<file path="src/rtl/mem_stage_access_unit.sv">
// ============================================================================
// Module   : mem_stage_access_unit
// Brief    : MEM-stage data-memory access over req/ready, upstream stall and
//            MEM/WB register drive. Optional abort on timeout: MEM_TIMEOUT_EN.
// Revision : 1.0  initial release
// ============================================================================
`default_nettype none

module mem_stage_access_unit #(
    parameter int ADDR_W         = 8,
    parameter int TIMEOUT_CYCLES = 16
) (
    input  logic              clk,
    input  logic              reset,
    input  logic              RegWrite,
    input  logic              MemtoReg,
    input  logic              MemWrite,
    input  logic              MemRead,
    input  logic [31:0]       ALUresult,
    input  logic [31:0]       writedata,
    input  logic [4:0]        writeReg,
    output logic              stall,
    output logic              mem_req,
    output logic              mem_we,
    output logic [ADDR_W-1:0] mem_addr,
    output logic [31:0]       mem_wdata,
    input  logic              mem_ready,
    input  logic [31:0]       mem_rdata,
    output logic              RegWriteOut,
    output logic              MemtoRegOut,
    output logic [31:0]       readDataOut,
    output logic [31:0]       aluResultOut,
    output logic [4:0]        writeRegOut,
    output logic              mem_error
);

    typedef enum logic [1:0] {
        S_IDLE = 2'd0,
        S_BUSY = 2'd1,
        S_DONE = 2'd2
    } state_t;

    state_t            r_state;
    state_t            w_state_nxt;

    logic              r_mem_req;
    logic              r_mem_we;
    logic [ADDR_W-1:0] r_mem_addr;
    logic [31:0]       r_mem_wdata;
    logic              r_regwrite_l;
    logic              r_memtoreg_l;
    logic [31:0]       r_alu_l;
    logic [4:0]        r_wreg_l;
    logic [31:0]       r_rdata;
    logic              r_wb_regwrite;
    logic              r_wb_memtoreg;
    logic [31:0]       r_wb_rdata;
    logic [31:0]       r_wb_alu;
    logic [4:0]        r_wb_wreg;
    logic              r_mem_error;

    logic              w_op;
    logic              w_ready;
    logic              w_abort;

    assign w_op    = MemRead | MemWrite;
    assign w_ready = r_mem_req & mem_ready;

`ifdef MEM_TIMEOUT_EN
    localparam int                   c_CNT_W   = $clog2(TIMEOUT_CYCLES + 1);
    localparam logic [c_CNT_W-1:0]   c_TO_LAST = c_CNT_W'(TIMEOUT_CYCLES - 1);

    logic [c_CNT_W-1:0] r_cnt;

    assign w_abort = (r_state == S_BUSY) && !w_ready && (r_cnt == c_TO_LAST);

    always_ff @(posedge clk or negedge reset) begin
        if (!reset) begin
            r_cnt <= '0;
        end else if (r_state == S_IDLE && w_op) begin
            r_cnt <= '0;
        end else if (r_state == S_BUSY && !w_ready) begin
            r_cnt <= r_cnt + 1'b1;
        end
    end
`else
    logic w_unused_timeout;
    assign w_unused_timeout = (TIMEOUT_CYCLES != 0);
    assign w_abort          = 1'b0;
`endif

    always_ff @(posedge clk or negedge reset) begin
        if (!reset) begin
            r_state <= S_IDLE;
        end else begin
            r_state <= w_state_nxt;
        end
    end

    always_comb begin
        w_state_nxt = r_state;
        stall       = 1'b0;
        case (r_state)
            S_IDLE: begin
                stall = w_op;
                if (w_op) begin
                    w_state_nxt = S_BUSY;
                end
            end
            S_BUSY: begin
                stall = 1'b1;
                if (w_ready || w_abort) begin
                    w_state_nxt = S_DONE;
                end
            end
            S_DONE: begin
                w_state_nxt = S_IDLE;
            end
            default: begin
                w_state_nxt = S_IDLE;
            end
        endcase
    end

    always_ff @(posedge clk or negedge reset) begin
        if (!reset) begin
            r_mem_req     <= 1'b0;
            r_mem_we      <= 1'b0;
            r_mem_addr    <= '0;
            r_mem_wdata   <= '0;
            r_regwrite_l  <= 1'b0;
            r_memtoreg_l  <= 1'b0;
            r_alu_l       <= '0;
            r_wreg_l      <= '0;
            r_rdata       <= '0;
            r_wb_regwrite <= 1'b0;
            r_wb_memtoreg <= 1'b0;
            r_wb_rdata    <= '0;
            r_wb_alu      <= '0;
            r_wb_wreg     <= '0;
            r_mem_error   <= 1'b0;
        end else begin
            r_mem_error <= w_abort;
            case (r_state)
                S_IDLE: begin
                    if (w_op) begin
                        r_regwrite_l  <= RegWrite;
                        r_memtoreg_l  <= MemtoReg;
                        r_alu_l       <= ALUresult;
                        r_wreg_l      <= writeReg;
                        r_mem_req     <= 1'b1;
                        r_mem_we      <= MemWrite;
                        r_mem_addr    <= ALUresult[ADDR_W-1:0];
                        r_mem_wdata   <= writedata;
                        r_wb_regwrite <= 1'b0;
                        r_wb_memtoreg <= 1'b0;
                        r_wb_rdata    <= '0;
                        r_wb_alu      <= '0;
                        r_wb_wreg     <= '0;
                    end else begin
                        r_wb_regwrite <= RegWrite;
                        r_wb_memtoreg <= MemtoReg;
                        r_wb_rdata    <= '0;
                        r_wb_alu      <= ALUresult;
                        r_wb_wreg     <= writeReg;
                    end
                end
                S_BUSY: begin
                    r_wb_regwrite <= 1'b0;
                    r_wb_memtoreg <= 1'b0;
                    r_wb_rdata    <= '0;
                    r_wb_alu      <= '0;
                    r_wb_wreg     <= '0;
                    if (w_ready) begin
                        r_mem_req <= 1'b0;
                        r_rdata   <= r_mem_we ? 32'd0 : mem_rdata;
                    end else if (w_abort) begin
                        r_mem_req <= 1'b0;
                        r_rdata   <= '0;
                    end
                end
                S_DONE: begin
                    // An aborted access is squashed: no register write-back.
                    r_wb_regwrite <= r_regwrite_l & ~r_mem_error;
                    r_wb_memtoreg <= r_memtoreg_l;
                    r_wb_rdata    <= r_mem_error ? 32'd0 : r_rdata;
                    r_wb_alu      <= r_alu_l;
                    r_wb_wreg     <= r_wreg_l;
                end
                default: begin
                    r_mem_req <= 1'b0;
                end
            endcase
        end
    end

    assign mem_req      = r_mem_req;
    assign mem_we       = r_mem_we;
    assign mem_addr     = r_mem_addr;
    assign mem_wdata    = r_mem_wdata;
    assign RegWriteOut  = r_wb_regwrite;
    assign MemtoRegOut  = r_wb_memtoreg;
    assign readDataOut  = r_wb_rdata;
    assign aluResultOut = r_wb_alu;
    assign writeRegOut  = r_wb_wreg;
    assign mem_error    = r_mem_error;

endmodule

`default_nettype wire
</file>
<file path="config.mk">
export PLATFORM = ihp-sg13g2
export DESIGN_NAME = mem_stage_access_unit
export DESIGN_NICKNAME = d
export VERILOG_FILES = /design/src/rtl/mem_stage_access_unit.sv
export SDC_FILE = /design/constraint.sdc
export NUM_CORES = 1
export LEC_CHECK = 0
export BUFFER_PORTS_ARGS = -buffer_cell sg13g2_buf_4
export CORE_UTILIZATION = 53
export DETAILED_ROUTE_END_ITERATION = 7
export PLACE_DENSITY = 0.82
export SLEW_MARGIN = 15
export SYNTH_ARGS = -nofsm -noshare
export SYNTH_HDL_FRONTEND = slang
export SYNTH_SLANG_ARGS = --single-unit
</file>
<file path="constraint.sdc">
create_clock -name clk -period 1.35 [get_ports clk]
set_clock_uncertainty 0.2 [all_clocks]
set_input_delay 0.135 -clock clk [delete_from_list [all_inputs] [get_ports clk]]
set_output_delay 0.135 -clock clk [all_outputs]
set_load 0.01 [all_outputs]
</file>
Word-level counts from Yosys, hierarchy flattened
Index checks and enable logic that the tools add are counted.

Register bits: 186. Bits of input ports: 108. Output and inout port bits: 115. Logic and storage cells: 48.

Eq/ne operators: 4. Mux-type cells: 18. Bitwise logic cells: 3. Reduce and logical (&&, ||, !) cells: 8.

Operator list (count): $mux W32 (3); $pmux W32 S3 (1); $pmux W32 S2 (1); $pmux W5 S3 (1); $pmux W1 S3 (3); $reduce_and A2 Y1 (3); $mux W5 (1); $mux W1 (4); $mux W2 (2); $ne A2 B2 Y1 const B (2); $pmux W2 S2 (1); $reduce_and A3 Y1 (1); $reduce_bool A3 Y1 (1); $eq A2 B1 Y1 const B (1); $eq A2 B2 Y1 const B (1); $logic_not A2 Y1 (1); $pmux W1 S2 (1); $reduce_bool A2 Y1 (1); $reduce_or A2 Y1 (1); $and A1 B1 Y1 (1); $not A1 Y1 (1); $or A1 B1 Y1 (1).

Longest topological paths before layout
Depth after elaboration: 3. Mapped depth: 6.

Worst setup path after synthesis
No wires, ideal clock.

Path kind: reg-to-reg. Start: reg r_state[1]. End: reg r_mem_wdata[10] (netlist: mem_wdata[10]). Setup time: 0.122 ns. Data arrival time: 0.793 ns. Required time: 1.028 ns. Path slack: 0.235 ns. Cell stages (with the launch flop): 7. Clock period less this slack: 1.115 ns. Cell sequence: dfrbpq_1 -> buf_8 -> nor2_2 -> nor2b_2 -> buf_16 -> buf_16 -> mux2_1.

Cells in the longest elaborated chain, start to end: 2.

RTL lines: from (decl) (RTL line 43) `state_t r_state;`; from (signal assigned) (RTL line 96) `r_state <= w_state_nxt;`; $logic_not A2 Y1 (RTL line 144) `case (r_state)`; $reduce_and A2 Y1 (no source line); to (signal assigned) (RTL line 154) `r_mem_wdata <= writedata;`; to (decl) (RTL line 49) `logic [31:0] r_mem_wdata;`.

No other way between the ends. A chain may end at the register's enable or synchronous reset.

Worst setup path in the final report
Start: reg r_state[0]. End: reg r_wb_rdata[13] (netlist: readDataOut[13]).

Cells in the longest elaborated chain, start to end: 3. Elaborated cells between the ends (all ways): 6. Those cells by class: eq/ne (2); mux (1); reduce/logical (3).

RTL lines: $eq A2 B1 Y1 or $logic_not A2 Y1 (tied branches) (RTL line 144); $reduce_or A2 Y1 (no source line); $pmux W32 S2 or $reduce_bool A2 Y1 (tied branches); to (signal assigned) (RTL line 186) `r_wb_rdata <= r_mem_error ? 32'd0 : r_rdata;`; to (decl) (RTL line 57) `logic [31:0] r_wb_rdata;`.

Parallel ways exist; a longest one is shown, timed or not.

==> results.ini <==
[timing]
post-route-period-util = 0.9540
whs_ps = 115.7
timing.final.setup_violations = 0
period_minus_slack_ps = 1288
finalSetupTns_ps = 0
slew_headroom = 0.8954
drv_slew = 0
hold_violations = 0
timing.fmax_mhz = 776.4
worst_pin_slew_ps = 262.4
drv_fanout = 1

[logic_synthesis]
synth_cell_types = 22
syn_nets = 666
ys_seq_area_frac = 0.6147
netlist_instances = 558
yosys-top-cells-area = dfrbpq_1, mux2_1, buf_16, a22oi_1, and2_1
synth_area_leader_cell = dfrbpq_1
synth_area_um2 = 14190
synth_warnings = 1
yosysTopAreaCellShare = 0.6147
synth.avg_cell_area_um2 = 25.42
ys_seq_elements = 178

[status]
violations = max-fanout violations
status = finished, violations left

[drt]
viasPerCell = 5.871
routed_wl_um = 33010
vias = 5801
drc = 0
ant_nets = 0
drt_pre_antenna_iters = 4
avgRoutedWirePerCell_um = 33.41
drtIter0Drc = 410

[global_route]
grt_usage = 0.1126
antenna_found_initial = 0
grt_overflow_total = 0
grt_pass1_wl_um = 49700
grt_max_degree = 17
grt_pass1_vias = 6348

[clock_network]
htreeDepth = 5
clk_latency_ps = 370
cts_root_buf = buf_8
cts_tree = done
cts_buffers = 49
clock_path_buffers = 3
clock_sinks = 178
cts.clk_slew.worst_paths_ps = 30

[hold_path]
min_path_cells = 1
min_path_type = reg2reg
hold_end = r_alu_l[14]
min_from = r_alu_l[14]

[setup_path]
r2r-start = r_state[0]
reg2reg_depth = 5
r2r-end = readDataOut[13]
end_kind = flop
cp_max_fo = 8
r2r_slack_ps = 60
critPathLaunch = r_state[0]
cp-start-kind = flop
crit_arrival_ps = 1350
crit_type = reg2reg
required_ps = 1410

[cells_and_area]
syn2layout_area_growth_pct = 46.85
stdcell_count = 988
layout_commonest_cell = buf_4
multi_input_area_um2 = 4345
fill_cells = 816
layout.nets = 1084
stdcell_area_um2 = 20830
drive_gt1_frac = 0.3249
diodes = 0
final-seq-area_um2 = 8720
final_cell_mix = buf_4, dfrbpq_1, mux2_1

[floorplan]
std_cell_rows = 42
die_area_um2 = 39440
die_w_um = 198.6
fp.dieH_um = 198.6
taps = 0
initial_utilization = 0.5475
fp.coreArea_um2 = 25910
ioPinCount = 223

[place]
hpwlAfterDp_um = 22450
dp_cells = 816
place_congestion = 0.6092
port_buffers = 221
placed_cell_area_um2 = 17430

[power_and_ir_drop]
finalPower_uw = 20810
ir_drop_uv = 23600
p_leak_uw = 0.5699
p_per_area_nw_per_um2 = 999.1

[flow_run]
cap_violations = 0

==> report_power, final <==
part	switching, uW	internal [uW]	total (uW)
sequential	730	9560	10300
combinational	1950	3310	5260
clock	1720	3550	5260
total	4400	16400	20800
==> critical path, stage by stage (launching register included) <==
cell and delay [ps]:
dfrbpq_1 210, buf_2 150, buf_2 160, buf_2 180, mux2_1 200, and2_1 80
==> kinds of logic (layout without fill, tap and decap cells) <==
group / Yosys count / count (layout) / share of synthesized area
simple gates: 77 / 77 / 0.05027
buf+inv: 85 / 515 / 0.07930
compound gates: 43 / 43 / 0.03265
flops: 178 / 178 / 0.6147
other cells: 1 / 1 / 0.0005116
mux: 174 / 174 / 0.2226
==> layer usage <==
layer | part of all wire | vias up | routed length, um | GRT usage
Metal3 | 0.38 | 136 | 12500 | 0.1498
Metal1 | - | 2904 | - | -
Metal5 | 0.00091 | - | 30 | 0
Metal4 | 0.030 | 2 | 995 | 0.004713
Metal2 | 0.59 | 2759 | 19480 | 0.3145
==> synth_stat cells <==
master and count:
a21oi_1 1, a21o_1 2, nor4_2 1, nand2_1 4, buf_1 20, mux2_1 174, a22oi_1 37, tielo 1
and3_1 1, buf_16 11, buf_8 7, nor2b_1 32, and2_1 32, nor2b_2 2, buf_2 4, dfrbpq_1 178
buf_4 5, inv_1 38, nor2_2 1, nor2_1 2, o21ai_1 3, nor3_1 2
==> timing repair <==
action	in CTS	in global routing
resized for setup	4	11
setup buffers	0	2
hold endpoints to repair	167	0
setup endpoints to repair	16	62
hold buffers	107	0
==> stage by stage <==
step,util,setup slack [ps]
after floorplan,-,234.9
after global placement,0.6727,-8.049
after detailed placement,0.6727,-4.178
after CTS,0.8018,-14.95
after global routing,0.8041,-3.633
final,0.8041,62.04
==> sequential cells by signal, summed over array words and instances (netlist names) <==
name,flops
MemtoRegOut,1
RegWriteOut,1
aluResultOut,32
mem_addr,7
mem_req,1
mem_wdata,32
mem_we,1
r_alu_l,25
r_memtoreg_l,1
r_rdata,32
r_regwrite_l,1
r_state,2
r_wreg_l,5
readDataOut,32
writeRegOut,5
==> cell type report <==
type,count,share of cell area
Tie cell,1,0.0003484
Timing Repair Buffer,414,0.2867
Inverter,38,0.009929
Sequential cell,178,0.4186
Clock buffer,49,0.07220
Clock inverter,14,0.003658
Multi-Input combinational cell,294,0.2086
==> worst max path at each step <==
stage / endpoint / depth (start not counted)
after floorplan: mem_wdata[10] / 6
after global placement: readDataOut[20] / 5
after detailed placement: aluResultOut[29] / 6
after CTS: stall / 4
after global routing: stall / 4
final: readDataOut[13] / 5
Power figures use the tool's default switching activity.
